===== src/rtl/npc_pkg.sv =====
// Shared next-PC definitions for the F stage, CP0 and the hazard unit.
package npc_pkg;

    typedef enum logic [3:0] {
        NPC_SEQ  = 4'd0,
        NPC_BEQ  = 4'd1,
        NPC_BNE  = 4'd2,
        NPC_BLEZ = 4'd3,
        NPC_BGTZ = 4'd4,
        NPC_BLTZ = 4'd5,
        NPC_BGEZ = 4'd6,
        NPC_J    = 4'd7,
        NPC_JR   = 4'd8
    } npc_op_e;

    localparam logic [31:0] NPC_RESET_PC = 32'h0000_3000;
    localparam logic [31:0] NPC_EXC_PC   = 32'h0000_4180;

endpackage


===== src/rtl/npc_fetch_ctrl_branch_cmp.sv =====
// Conditional-branch resolver: signed compares of the forwarded D-stage operands.
module branch_cmp
    import npc_pkg::*;
(
    input  logic [3:0]  npc_op,
    input  logic [31:0] rs_data,
    input  logic [31:0] rt_data,
    output logic        taken
);

    logic signed [31:0] rs_s;

    assign rs_s = rs_data;

    always_comb begin
        taken = 1'b0;
        case (npc_op_e'(npc_op))
            NPC_BEQ:  taken = (rs_data == rt_data);
            NPC_BNE:  taken = (rs_data != rt_data);
            NPC_BLEZ: taken = (rs_s <= 32'sd0);
            NPC_BGTZ: taken = (rs_s >  32'sd0);
            NPC_BLTZ: taken = (rs_s <  32'sd0);
            NPC_BGEZ: taken = (rs_s >= 32'sd0);
            default:  taken = 1'b0;
        endcase
    end

endmodule


===== src/rtl/npc_fetch_ctrl.sv =====
// F-stage PC register and instruction-fetch request controller with a
// one-entry buffer for exception/eret redirects that arrive mid-request.
module npc_fetch_ctrl
    import npc_pkg::*;
#(
    parameter logic [31:0] RESET_PC = NPC_RESET_PC,
    parameter logic [31:0] EXC_PC   = NPC_EXC_PC,
    parameter logic [31:0] IMEM_LO  = 32'h0000_3000,
    parameter logic [31:0] IMEM_HI  = 32'h0000_6FFC
) (
    input  logic        clk,
    input  logic        reset_n,
    input  logic        stall,
    input  logic [3:0]  npc_op,
    input  logic [31:0] pc_D,
    input  logic [31:0] rs_data_D,
    input  logic [31:0] rt_data_D,
    input  logic [15:0] imm_D,
    input  logic [25:0] j_address_D,
    input  logic        exc_req,
    input  logic        eret_req,
    input  logic [31:0] epc,
    output logic        imem_req,
    output logic [31:0] imem_addr,
    input  logic        imem_gnt,
    output logic [31:0] pc_F,
    output logic        adel_F,
    output logic        fetch_busy
);

    logic        pend_v;
    logic [31:0] pend_pc;
    logic        taken;
    logic        adv;
    logic [31:0] br_target;
    logic [31:0] j_target;
    logic [31:0] npc_res;
    logic [31:0] redir_pc;

    branch_cmp u_branch_cmp (
        .npc_op  (npc_op),
        .rs_data (rs_data_D),
        .rt_data (rt_data_D),
        .taken   (taken)
    );

    assign adel_F     = (pc_F[1:0] != 2'b00) | (pc_F < IMEM_LO) | (pc_F > IMEM_HI);
    assign imem_req   = reset_n & ~adel_F;
    assign imem_addr  = pc_F;
    assign fetch_busy = imem_req & ~imem_gnt;
    // An illegal PC is never issued, so it must not block redirects.
    assign adv        = adel_F | (imem_req & imem_gnt);

    always_comb begin
        br_target = pc_D + 32'd4 + {{14{imm_D[15]}}, imm_D, 2'b00};
        j_target  = {pc_D[31:28], j_address_D, 2'b00};
        npc_res   = pc_F + 32'd4;
        case (npc_op_e'(npc_op))
            NPC_J:   npc_res = j_target;
            NPC_JR:  npc_res = rs_data_D;
            default: if (taken) npc_res = br_target;
        endcase
        redir_pc = exc_req ? EXC_PC : epc;
    end

    always_ff @(posedge clk) begin
        if (!reset_n) begin
            pc_F    <= RESET_PC;
            pend_v  <= 1'b0;
            pend_pc <= '0;
        end else if (exc_req | eret_req) begin
            if (adv) begin
                pc_F <= redir_pc;
            end else begin
                pend_v  <= 1'b1;
                pend_pc <= redir_pc;
            end
        end else if (pend_v) begin
            if (adv) begin
                pc_F   <= pend_pc;
                pend_v <= 1'b0;
            end
        end else if (!(stall | fetch_busy)) begin
            pc_F <= npc_res;
        end
    end

endmodule


===== config.mk =====
export PLATFORM = ihp-sg13g2
export DESIGN_NAME = npc_fetch_ctrl
export DESIGN_NICKNAME = d
export VERILOG_FILES = /design/src/rtl/npc_pkg.sv /design/src/rtl/npc_fetch_ctrl_branch_cmp.sv /design/src/rtl/npc_fetch_ctrl.sv
export SDC_FILE = /design/constraint.sdc
export NUM_CORES = 1
export LEC_CHECK = 0
export ABC_AREA = 0
export BUFFER_PORTS_ARGS = -buffer_cell sg13g2_buf_2
export CAP_MARGIN = 0
export CORE_UTILIZATION = 25
export CTS_CLUSTER_DIAMETER = 100
export DETAILED_ROUTE_END_ITERATION = 10
export GPL_TIMING_DRIVEN = 0
export PLACE_DENSITY_LB_ADDON = 0.15
export SYNTH_ARGS = -nofsm -noshare
export SYNTH_HDL_FRONTEND = slang
export SYNTH_HIERARCHICAL = 1
export SYNTH_SLANG_ARGS = --single-unit

===== constraint.sdc =====
create_clock -name clk -period 2.7 [get_ports clk]
set_clock_uncertainty 0.1 [all_clocks]
set_input_delay 0.135 -clock clk [delete_from_list [all_inputs] [get_ports clk]]
set_output_delay 0.135 -clock clk [all_outputs]
set_load 0.05 [all_outputs]

==> After elaboration in Yosys (flattened, before gate mapping) <==
Index checks and enable logic that the tools add are counted.
{ "totals": {"out_inout_bits": 67, "regBits": 65, "elab_cells": 53, "in_bits": 180} }
{ "classes": {"bitwise_logic": 11, "n_mux": 13, "n_reduce_logical": 3, "addsub": 3, "eq_ne": 14, "order_cmp": 6} }
{ "op_table": {"columns": ["cell", "count"], "rows": [
  ["two-way mux 32 bit", 7],
  ["adder 32 x 3 -> 32 bit, second input constant", 2],
  ["one-hot mux 32 bit (2 select lines)", 1],
  ["adder 32 bit", 1],
  ["== test 32 bit", 1],
  [">= comparator 32 x 1 -> 1 bit, second input constant", 1],
  ["greater-than comparator 32 x 1 -> 1 bit, second input constant", 1],
  ["greater-than comparator 32 x 15 -> 1 bit, second input constant", 1],
  ["<= comparator 32 x 1 -> 1 bit, second input constant", 1],
  ["less-than comparator 32 x 1 -> 1 bit, second input constant", 1],
  ["less-than comparator 32 x 14 -> 1 bit, second input constant", 1],
  ["inequality test 32 bit", 1],
  ["== test 4 x 3 -> 1 bit, second input constant", 4],
  ["== test 4 x 2 -> 1 bit, second input constant", 2],
  ["one-hot mux 1 bit (6 select lines)", 1],
  ["bitwise OR 1 bit", 5],
  ["== test 4 x 1 -> 1 bit, second input constant", 1],
  ["== test 4 bit, second input constant", 1],
  ["two-way mux 1 bit", 4],
  ["inequality test 2 bit, second input constant", 2],
  ["bitwise AND 1 bit", 3],
  ["inequality test 3 bit, second input constant", 1],
  ["inverter 1 bit", 3],
  ["AND reduction 3 bit", 1],
  ["3 further kinds", 3]
]} }

==> Longest topological paths before layout <==
Gate-level depths: netlist (run 1).
{ "depth": {"depth_word": 10, "ltp_mapped": 15, "mapped_depth_nobuf": 14} }

==> Hierarchy <==
The synthesis (run 1) kept the hierarchy.
{ "by_module_without_submodules": {"columns": ["mod", "instances", "seq_area_each_um2", "area_each_um2", "cells_per_inst"], "rows": [
  ["npc_fetch_ctrl", 1, 3184.3, 12848.7, 1081],
  ["branch_cmp", 1, 0.0, 843.7, 70]
]} }

==> Least setup slack after synthesis (run 1) <==
OpenSTA, ideal clock, no wires.
{ "synth_timing": {"path_type": "flip-flop to output port", "start": "reg pc_F[3], in the netlist imem_addr[3]", "end": "out imem_req", "stages_incl_launch_ff": 9, "setup_slack_ns": 0.492, "required_time_ns": 2.465, "t_arrival_ns": 1.973, "n_path_buf": 2, "path_cell_list": "dfrbpq_1 buf_8 and4_1 nand4_1 buf_1 nor2_1 a21oi_1 o21ai_1 nor2_1"} }
{ "synth_via": {"elab_chain_cells": 5, "elab_cells_between_ends": 6, "cone_classes": "2 x order compare; 4 x bitwise"} }
{ "synth_rtl": {"columns": ["element", "line_no", "text"], "rows": [
  ["start: declaration", "npc_fetch_ctrl.sv:26", "output logic [31:0] pc_F,"],
  ["start signal: assignment", "npc_fetch_ctrl.sv:73", "pc_F <= redir_pc;"],
  ["start signal: assignment", "npc_fetch_ctrl.sv:80", "pc_F <= pend_pc;"],
  ["start signal: assignment", "npc_fetch_ctrl.sv:84", "pc_F <= npc_res;"],
  ["less-than comparator 32 x 14 -> 1 bit", "npc_fetch_ctrl.sv:47", "assign adel_F = (pc_F[1:0] != 2'b00) | (pc_F < IMEM_LO) | (pc_F > IMEM_HI);"],
  ["bitwise OR 1 bit", "npc_fetch_ctrl.sv:47", null],
  ["bitwise OR 1 bit (*)", "npc_fetch_ctrl.sv:47", null],
  ["via adel_F", "npc_fetch_ctrl.sv:27", "output logic adel_F,"],
  ["inverter 1 bit (*)", "npc_fetch_ctrl.sv:48", "assign imem_req = reset_n & ~adel_F;"],
  ["bitwise AND 1 bit (*)", "npc_fetch_ctrl.sv:48", null],
  ["end: declaration", "npc_fetch_ctrl.sv:23", "output logic imem_req,"]
]} }
Mark *: on every way through the listed nets, which the timed path passes. The rest lies on a longest branch.

==> Final worst setup path (run 1) <==
{ "layout_timing": {"start": "in rs_data_D[16]", "end": "reg pc_F[15], in the netlist imem_addr[15]"} }
{ "layout_via": {"elab_chain_cells": 7, "elab_cells_between_ends": 12, "cone_classes": "4 x order compare; 2 x eq/ne; 6 x mux"} }
{ "layout_rtl": {"columns": ["element", "line_no", "text"], "rows": [
  ["start: declaration", "npc_fetch_ctrl.sv:16", "input logic [31:0] rs_data_D,"],
  [">= comparator 32 x 1 -> 1 bit (tied with other cells)", "npc_fetch_ctrl_branch_cmp.sv:23", "NPC_BGEZ: taken = (rs_s >= 32'sd0);"],
  ["one-hot mux 1 bit (6 select lines) (*)", "npc_fetch_ctrl_branch_cmp.sv:17", "case (npc_op_e'(npc_op))"],
  ["via taken", "npc_fetch_ctrl.sv:33", "logic taken;"],
  ["two-way mux 32 bit (*)", "npc_fetch_ctrl.sv:61", "default: if (taken) npc_res = br_target;"],
  ["one-hot mux 32 bit (2 select lines) (*)", "npc_fetch_ctrl.sv:58", "case (npc_op_e'(npc_op))"],
  ["two-way mux 32 bit (*)", "npc_fetch_ctrl.sv:83", "end else if (!(stall | fetch_busy)) begin"],
  ["two-way mux 32 bit (*)", "npc_fetch_ctrl.sv:78", "end else if (pend_v) begin"],
  ["two-way mux 32 bit (*)", "npc_fetch_ctrl.sv:71", "end else if (exc_req | eret_req) begin"]
]} }
Mark *: on every way through the listed nets, which the timed path passes. The rest lies on a longest branch. The select of a mux whose other input is x is not followed.
A chain may end at the register's enable or synchronous reset.

==> results of run 1 <==
-- state kept, by name (all words and copies together) (netlist names) --
register,count
imem_addr,32
pend_pc,32
pend_v,1
-- cells in the final DEF, fill, tap and decap left out, types with 3 or more instances in the layout --
| cell type | instances |
|---|---|
| or3_1 | 3 |
| nand2_1 | 93 |
| and2_1 | 24 |
| buf_1 | 162 |
| and4_1 | 10 |
| xor2_1 | 57 |
| mux2_1 | 7 |
| nand3b_1 | 10 |
| inv_1 | 69 |
| mux2_2 | 3 |
| nor3_2 | 3 |
| nor4_1 | 31 |
| or2_1 | 20 |
| nand4_1 | 34 |
| xnor2_1 | 42 |
| nor2_2 | 3 |
| a21oi_1 | 105 |
| dfrbpq_1 | 65 |
| tiehi | 65 |
| buf_8 | 9 |
| o21ai_1 | 100 |
| nand2b_1 | 16 |
| or4_1 | 4 |
| buf_16 | 16 |
| a21o_1 | 18 |
| buf_2 | 244 |
| nor2_1 | 111 |
| buf_4 | 5 |
| a221oi_1 | 39 |
| nor3_1 | 47 |
| a22oi_1 | 23 |
| nor2b_1 | 11 |
| nor4_2 | 4 |
| nand3_1 | 54 |
| dlygate4sd3_1 | 31 |
| and3_1 | 11 |
-- power breakdown --
part           switching (mW)  total [mW]  internal (mW)
logic                   0.929        1.42          0.491
clock network           0.405        1.31          0.903
registers              0.0702        1.48           1.41
total                    1.40        4.21           2.80
-- timing repair --
| action | CTS | global route |
|---|---|---|
| cloned | 0 | 0 |
| setup buffers | 1 | 1 |
| resized for setup | 7 | 7 |
| pin swaps | 2 | 3 |
| hold endpoints to repair | 37 | 0 |
| setup endpoints to repair | 28 | 22 |
| hold buffers | 31 | 0 |
-- worst max-delay path, cell delays in order --
cell and delay, ns:
buf_2 0.10, xor2_1 0.13, nor4_2 0.33, nand4_1 0.24, nor2_2 0.11, mux2_1 0.18
o21ai_1 0.09, buf_2 0.14, inv_1 0.09, nor3_2 0.16, buf_8 0.12, buf_2 0.15
buf_8 0.11, buf_2 0.15, a221oi_1 0.17, o21ai_1 0.17
-- cell families after synthesis --
group                  count (synthesis)
AO/OA/AOI/OAI                        285
XOR/XNOR                              99
buffers and inverters                197
flip-flops                            65
multiplexers                          10
other                                  1
AND/OR/NAND/NOR                      494
-- cell type report --
type                    instances  area (µm²)
fillers                      3762       35940
tie cells                      65       471.7
inverters                      55       301.2
flip-flops and latches         65        3184
multi-input cells             888        9018
clock inverters                15       81.65
repair buffers                308        2930
plain buffers                 142        1227
clock buffers                  17       749.3
-- per-layer routing --
metal,track usage,vias up
Metal5,0,-
Metal2,0.2424,4636
Metal4,0.006875,2
Metal3,0.1700,302
Metal1,-,4773
-- stage by stage --
stage	setup slack [ns]	setup TNS (ns)	power [mW]	hold slack [ns]
CTS	0.01428	0	4.207	0.00006928
global placement	-0.6914	-12.69	2.812	0.1902
finish	0.1591	0	4.212	0.01726
detailed placement	-1.099	-20.62	2.856	0.1962
global route	-0.002163	-0.002163	4.386	0.02705
floorplan	0.4919	0	2.292	0.1454
-- worst paths after layout --
path,start,end,slack [ns],cells past startpoint
max,rs_data_D[16],imem_addr[15]$_SDFFE_PN0P_,0.16,16
min,pc_D[31],imem_addr[31]$_SDFFE_PN0P_,0.02,4
max reg2reg,imem_addr[17]$_SDFFE_PN0P_,imem_addr[9]$_SDFFE_PN0P_,0.17,13
min reg2reg,pend_pc[19]$_SDFFE_PN0P_,pend_pc[19]$_SDFFE_PN0P_,0.21,2
==> metrics.md, run 1 <==
| Metric | Value |
|---|---|
| Status | `finished, violations left` |
| Failing checks | `fanout limit` |
| WL Metal3 | `26.72 mm` |
| Arrival @ worst endpoint | `2.59 ns` |
| Routed Metal2 length | `28.18 mm` |
| Via/cell ratio | `6.246` |
| Die H | `269.0 µm` |
| Vias in the first global route | `9,774` |
| Pin count of the biggest net entering global routing | `17` |
| Mapped Area | `13,690 µm²` |
| DRC | `0` |
| Gr usage total | `0.1029` |
| Worst relative slew slack | `0.7834` |
| Hpwl dp | `49.40 mm` |
| Max Slew Vio Count | `0` |
| Complex-gate fraction of the synthesized area | `0.2121` |
| Post-layout min period | `2.541 ns` |
| CP required | `2.75 ns` |
| First-pass GRT wire length | `80.84 mm` |
| Worst VDD drop | `5.578 mV` |
| Area Growth Syn to Fin | `31.18%` |
| CTS sink count | `65` |
| Initial antenna violation count | `0` |
| Crit Path Max Fanout | `8` |
| DRT iter0 DRCs | `816` |
| Post-synth top area share | `0.2326` |
| Actual slew at the worst max-slew pin | `0.5431 ns` |
| Die W | `269.0 µm` |
| CP endpoint kind | `register` |
| GRT overflow | `0` |
| Xor/xnor share of the synthesized area | `0.1049` |
| Die area | `72,380 µm²` |
| YS warnings | `4` |
| Root Driver | `buf_8` |
| Min-Delay Path Class | `in2reg` |
| Share of cells above drive strength 1 | `0.1884` |
| Type of origin of the critical path | `input pin` |
| Post-synthesis simple-gate area fraction | `0.3249` |
| Static Leak | `2304 nW` |
| Depth of the CTS H-tree | `4` |
| Hold Vio Cnt, Final | `0` |
| CTS tree | `done` |
| Inserted Clock Buffers | `17` |
| Mux share of post-synthesis cell area | `0.01365` |
| FP Rows | `61` |
| Routed wire length | `57.85 mm` |
| Cell taking the most area after synthesis | `dfrbpq_1` |
| Yosys cell types | `38` |
| Via count | `9,713` |
| Clock transition at path regs | `0.03 ns` |
| Top cells by area, synth | `dfrbpq_1 23%, a21oi_1 7.0%, o21ai_1 6.6%, xor2_1 6.0%, buf_1 5.9%` |
| Fin area | `17,960 µm²` |
| MaxCap Viol Count | `0` |
| Final ANT Viol Nets | `0` |
| Power per cell area | `234.5 nW/µm²` |
| Synthesized area per cell | `11.90 µm²` |
| I/O Buffers | `219` |
| Unrepaired setup endpoints after global routing | `true` |
| Final period util | `0.9411` |
| Max Buffers Root-to-Sink | `2` |
| Placeable Area | `53,900 µm²` |
| Boundary Pins | `247` |
| Routed wire per std cell | `37.20 µm` |
| Max-fanout violation count | `1` |
| Initial core utilization | `0.2540` |
| F_max | `393.6 MHz` |
| Main combinational cell family by area after synthesis | `simple AND/OR/NAND/NOR gates` |
| Commonest cells post-synth | `112 x buf_1, 112 x nor2_1, 105 x a21oi_1` |
| Seq/Total Area, Yosys | `0.2326` |
| Worst setup path class | `in2reg` |
| Gpl congestion | `0.5134` |
| Final setup violation count | `0` |
| Final non-filler cell total | `1,555` |
| DP Area | `16,550 µm²` |
| Layout Nets | `1,722` |
| Finished Core Util | `0.3333` |
| TAP cells | `0` |
| Main flop type after synthesis | `dfrbpq_1` |
| Metal4 routed wirelength | `2.941 mm` |
| Synthesized instance count | `1,151` |
| Max layer used | `Metal5` |
| Cells after DPL | `1,490` |
| Seq cells post-synth | `65` |
| Ant. Diodes | `0` |
| Later-pin clock latency in the skew report | `0.31 ns` |
| Drt pass-1 iters | `5` |
Power figures use the tool's default switching activity.
==> run 2, diff against run 1 <==
CTS_CLUSTER_SIZE = 8   (was unset)
SYNTH_HIERARCHICAL = unset   (was 1)
==> metrics.md, run 2 <==
| Metric | Value |
|---|---|
| CTS tree | `done` |
| Top-count cell post-synth | `buf_1` |
| Worst VDD drop | `4.341 mV` |
| Crit path top cell by count | `buf_2` |
| Gr usage total | `0.09776` |
| I/O Buffers | `219` |
| WL Metal3 | `26.62 mm` |
| Final period util | `0.9390` |
| Max layer used | `Metal5` |
| Boundary Pins | `247` |
| Gpl congestion | `0.5437` |
| Yosys cell types | `37` |
| Area Growth Syn to Fin | `32.40%` |
| Setup ws final | `0.1647 ns` |
| Main flop type after synthesis | `dfrbpq_1` |
| Die W | `264.9 µm` |
| Hold Vio Cnt, Final | `0` |
| Max Slew Vio Count | `0` |
| Type of origin of the critical path | `input pin` |
| Worst R2R Path Depth | `12` |
| Routed wire per std cell | `36.46 µm` |
| Clock transition at path regs | `0.03 ns` |
| Max-fanout violation count | `1` |
| Hpwl dp | `45.89 mm` |
| Post-synth top area share | `0.2410` |
| Post-layout min period | `2.535 ns` |
| Seq cells post-synth | `65` |
| Routed Metal2 length | `24.93 mm` |
| Register area | `3184 µm²` |
| Min-Delay Path Class | `in2reg` |
| Crit-path cells | `buf_2 > xnor2_1 > nand4_1 > nor4_2 > buf_1 > a221oi_1 > nor3_1 > nor2_1 > buf_1 > buf_8 > buf_2 > buf_4 > buf_2 > nand2_1 > nand4_1 > a22oi_1 > nor2_1` |
| Actual slew at the worst max-slew pin | `0.6202 ns` |
| CTS sink count | `65` |
| Inserted Clock Buffers | `17` |
| CP Buf/Inv Count | `7` |
| F_max | `394.4 MHz` |
| Static Leak | `2229 nW` |
| Mapped Area | `13,210 µm²` |
| Depth of the CTS H-tree | `4` |
| Synthesized area per cell | `12.48 µm²` |
| Drt pass-1 iters | `5` |
| Worst hold start | `exc_req` |
| Arrival @ worst endpoint | `2.60 ns` |
| Finished Core Util | `0.3362` |
| Commonest non-fill, non-tap cells in the layout | `241 x buf_2, 152 x buf_1, 93 x nor2_1` |
| MaxCap Viol Count | `0` |
| Fin area | `17,500 µm²` |
| Most common cell after layout, fill and taps aside | `buf_2` |
| Crit-path leading delay family | `simple AND/OR/NAND/NOR gates` |
| Multi-input combinational cell area | `8548 µm²` |
| Root Driver | `buf_8` |
| Final non-filler cell total | `1,468` |
| Max Buffers Root-to-Sink | `2` |
| Seq/Total Area, Yosys | `0.2410` |
| Ant. Diodes | `0` |
| Die H | `264.9 µm` |
| Status | `finished, violations left` |
| TAP cells | `0` |
| R2R Path Start | `imem_addr[17]$_SDFFE_PN0P_` |
| YS warnings | `1` |
| Final Hold Slack | `0.08246 ns` |
| CP required | `2.77 ns` |
| Placeable Area | `52,040 µm²` |
| R2r setup slk | `0.20 ns` |
| Hold Path Sink | `imem_addr[7]$_SDFFE_PN0P_` |
| Commonest cells post-synth | `96 x buf_1, 93 x nor2_1, 79 x xnor2_1` |
| Via/cell ratio | `6.215` |
| Critical path depth | `17` |
| Pin count of the biggest net entering global routing | `17` |
| GRT overflow | `0` |
| DRC | `0` |
| Dpl ws | `-0.3071 ns` |
| DRT iter0 DRCs | `583` |
| Initial antenna violation count | `0` |
| Power, Total | `4.057 mW` |
| Vias in the first global route | `9,369` |
| Synthesized instance count | `1,059` |
| Cells after DPL | `1,403` |
| Setup TNS | `0 ns` |
| Final ANT Viol Nets | `0` |
| Initial core utilization | `0.2539` |
| Final setup violation count | `0` |
| Crit Path Max Fanout | `8` |
| Failing checks | `fanout limit` |
| Crit-path slowest cell | `nand4_1` |
| Hold depth | `5` |
| Critical R2R Capture | `imem_addr[19]$_SDFFE_PN0P_` |
| Fillers | `3,590` |
| Cell taking the most area after synthesis | `dfrbpq_1` |
| Worst setup path class | `in2reg` |
| Power per cell area | `231.9 nW/µm²` |
| Die area | `70,170 µm²` |
| DP Area | `16,110 µm²` |
| CP endpoint kind | `register` |
| Worst relative slew slack | `0.7527` |
| Layout Nets | `1,635` |
| Via count | `9,124` |
| FP Rows | `60` |
| Routed wire length | `53.53 mm` |
| Slowest stage delay, CP | `0.34 ns` |
| Share of cells above drive strength 1 | `0.1989` |
| First-pass GRT wire length | `75.02 mm` |
| Unrepaired setup endpoints after global routing | `false` |
| Later-pin clock latency in the skew report | `0.30 ns` |
| Metal4 routed wirelength | `1.847 mm` |
| Top cells by area, synth | `dfrbpq_1 24%, xnor2_1 8.7%, buf_1 5.3%, a21oi_1 5.2%, nor2_1 5.1%` |
==> run 2: cell types whose count changed after synthesis, moves of 16 or more <==
cell and delta:
a21oi_1 -29, o21ai_1 -27, nor2_1 -19, a22oi_1 +39, xor2_1 -25, nand2_1 -28, buf_1 -16, xnor2_1 +37
==> run 2: what timing repair did <==
action	4_1_cts	5_1_grt
hold buffers	32	0
setup endpoints to repair	17	25
pin swaps	0	6
setup buffers	1	1
hold endpoints to repair	41	0
gates resized for setup	2	6
==> run 2: tightest hold or removal path: cells and delay by family <==
| family | cells | cell delay (ns) |
|---|---|---|
| AOI/OAI and AO/OA | 2 | 0.14 |
| and+or+nand+nor | 2 | 0.07 |
| buffers and inverters | 1 | 0.09 |
==> run 2: worst max-delay path by stage <==
stage,start,endpoint
floorplan,imem_addr[2]$_SDFFE_PN0P_,imem_addr[31]$_SDFFE_PN0P_
global placement,rs_data_D[23],imem_addr[20]$_SDFFE_PN0P_
detailed placement,imem_addr[12]$_SDFFE_PN1P_,imem_addr[17]$_SDFFE_PN0P_
CTS,rs_data_D[23],imem_addr[21]$_SDFFE_PN0P_
global route,imem_addr[17]$_SDFFE_PN0P_,imem_addr[17]$_SDFFE_PN0P_
finish,rs_data_D[23],imem_addr[15]$_SDFFE_PN0P_
==> run 2: cell families after synthesis <==
kind of cell,count (synthesis),synth area share
other cells,1,0.0005493
mux,13,0.01785
simple gates,419,0.2866
flops,65,0.2410
buf+inv,177,0.1129
compound gates,273,0.2191
xor+xnor,111,0.1219
==> run 2: layer usage <==
metal,track usage,vias to the layer above
Metal1,-,4535
Metal2,0.2161,4315
Metal3,0.1757,266
Metal4,0.001597,8
Metal5,0.0005463,-
==> run 2: area by class of cell <==
class,instances,area share
Multi-Input combinational cell,816,0.4885
Sequential cell,65,0.1820
Timing Repair Buffer,314,0.1701
Buffer,134,0.07155
Clock buffer,17,0.04283
Tie cell,65,0.02696
Inverter,42,0.01338
Clock inverter,15,0.004667
==> run 2: report_power, final <==
part / internal [mW] / total, mW / switching (mW)
clock: 0.902 / 1.30 / 0.395
sequential: 1.40 / 1.47 / 0.0755
combinational: 0.464 / 1.28 / 0.818
total: 2.77 / 4.06 / 1.29
==> run 3, diff against run 2 <==
CORE_ASPECT_RATIO = 0.6   (was unset)
==> metrics.md, run 3 (same netlist as run 2, synthesis figures left out) <==
| Metric | Value |
|---|---|
| Fillers | `3,529` |
| Routed wire per std cell | `38.21 µm` |
| Clock network power share | `0.396` |
| Worst VDD drop | `3.585 mV` |
| P_int | `3.209 mW` |
| Later-pin clock latency in the skew report | `0.24 ns` |
| Worst setup path class | `in2reg` |
| Finished Core Util | `0.3458` |
| Die H | `213.1 µm` |
| Area Growth Syn to Fin | `34.75%` |
| Ant. Diodes | `0` |
| Routed wire length | `55.90 mm` |
| Placeable Area | `51,500 µm²` |
| Seq pwr share | `0.322` |
| Worst relative slew slack | `0.7290` |
| FP Rows | `46` |
| Hpwl dp | `48.48 mm` |
| Metal4 routed wirelength | `701 µm` |
| GRT overflow | `0` |
| Initial antenna violation count | `0` |
| Vias in the first global route | `9,572` |
| Routed Metal2 length | `25.01 mm` |
| CTS sink count | `65` |
| I/O Buffers | `219` |
| Die W | `331.8 µm` |
| F_max | `386.9 MHz` |
| Dpl ws | `-0.3386 ns` |
| Max-fanout violation count | `0` |
| Static Leak | `2183 nW` |
| Type of origin of the critical path | `input pin` |
| Sw frac | `0.2986` |
| Via count | `8,951` |
| DRC | `0` |
| Status | `finished clean` |
| Gr usage total | `0.1020` |
| CP endpoint kind | `register` |
| Root Driver | `buf_16` |
| Combinational share of power | `0.282` |
| Via/cell ratio | `6.118` |
| Inserted Clock Buffers | `25` |
| Depth of the CTS H-tree | `4` |
| Net Switching | `1.367 mW` |
| Setup ws final | `0.1154 ns` |
| Drt pass-1 iters | `5` |
| Crit Path Max Fanout | `8` |
| CP required | `2.71 ns` |
| CTS tree | `done` |
| Final period util | `0.9572` |
| Actual slew at the worst max-slew pin | `0.6795 ns` |
| Max Buffers Root-to-Sink | `3` |
| Initial core utilization | `0.2566` |
| Max Slew Vio Count | `0` |
| Hold Vio Cnt, Final | `0` |
| TAP cells | `0` |
| Layout Nets | `1,644` |
| Unrepaired setup endpoints after global routing | `false` |
| Max layer used | `Metal5` |
| Power per cell area | `257.1 nW/µm²` |
| Final setup violation count | `0` |
| Share of cells above drive strength 1 | `0.2064` |
| DRT iter0 DRCs | `360` |
| Post-layout min period | `2.585 ns` |
| Gpl congestion | `0.5410` |
| Most common cell after layout, fill and taps aside | `buf_2` |
| Clock transition at path regs | `0.02 ns` |
| MaxCap Viol Count | `0` |
| First-pass GRT wire length | `78.69 mm` |
| Min-Delay Path Class | `in2reg` |
| Final ANT Viol Nets | `0` |
| Pin count of the biggest net entering global routing | `9` |
| Commonest non-fill, non-tap cells in the layout | `242 x buf_2, 154 x buf_1, 93 x nor2_1` |
| Boundary Pins | `247` |
| Die area | `70,700 µm²` |
| Setup TNS | `0 ns` |
| WL Metal3 | `29.77 mm` |
| Arrival @ worst endpoint | `2.59 ns` |
run 3: cell types whose count changed in the layout (fill, tap and decap cells not counted):
cell	change
inv_1	-14
buf_16	+9
buf_1	+2
dlygate4sd3_1	-2
buf_2	+1
buf_8	-1
nor4_1	-1
nor4_2	+1
run 3: area by class of cell:
cell class                 instances  area [µm²]  share of cell area
buffer                           135        1257             0.07061
clock buffer                      25        1134             0.06368
clock inverter                     1       5.443           0.0003057
inverter                          42       234.1             0.01314
multi-input combinational        816        8559              0.4806
sequential                        65        3184              0.1788
tie                               65       471.7             0.02649
timing repair buffer             314        2961              0.1663
run 3: per-layer routing:
| metal | up-vias | track usage |
|---|---|---|
| Metal1 | 4538 | - |
| Metal2 | 4258 | 0.2071 |
| Metal3 | 145 | 0.1966 |
| Metal4 | 10 | 0.00006127 |
| Metal5 | - | 0.003310 |
run 3: power groups by stage:
stage                     Clock (mW)  Sequential (mW)  Combinational (mW)
after floorplan                    0             1.53               0.674
after global placement             0             1.48                1.19
after detailed placement           0             1.48                1.24
after CTS                       1.82             1.48                1.28
after global routing            1.87             1.48                1.39
final                           1.81             1.47                1.29
run 3: timing repair:
action	4_1_cts	5_1_grt
resized for setup	3	5
pin swaps	0	5
hold buffers	30	0
hold endpoints to repair	33	0
setup endpoints to repair	14	23
setup buffers	0	4
run 3: metrics by stage:
step                      area [µm²]  instances  power, mW  hold WS [ns]
after floorplan                13680       1123      2.208        0.1473
after global placement         15670       1342      2.676        0.1928
after detailed placement       16110       1403      2.725        0.1972
after CTS                      17760       1459      4.570      0.001119
after global routing           17810       1463      4.751      0.002835
final                          17810       1463      4.578       0.03084
run 3: worst paths after layout:
kind                                                   end  slack [ns]                      start  depth (start not counted)
worst max-delay path            imem_addr[21]$_SDFFE_PN0P_        0.12              rs_data_D[22]                         15
worst min-delay path              pend_pc[12]$_SDFFE_PN0P_        0.03                    epc[12]                          3
worst max register to register  imem_addr[25]$_SDFFE_PN0P_        0.17  imem_addr[4]$_SDFFE_PN0P_                         14
worst min register to register     pend_pc[1]$_SDFFE_PN0P_        0.20    pend_pc[1]$_SDFFE_PN0P_                          2
run 3: worst max-delay path, cell delays in order:
cell,delay [ns]
buf_2,0.10
nor4_1,0.22
nand4_1,0.31
or2_1,0.17
a221oi_1,0.14
nor3_1,0.08
nor2_1,0.07
buf_1,0.17
buf_8,0.12
buf_1,0.22
buf_4,0.19
buf_2,0.16
a21oi_1,0.11
a221oi_1,0.29
o21ai_1,0.11
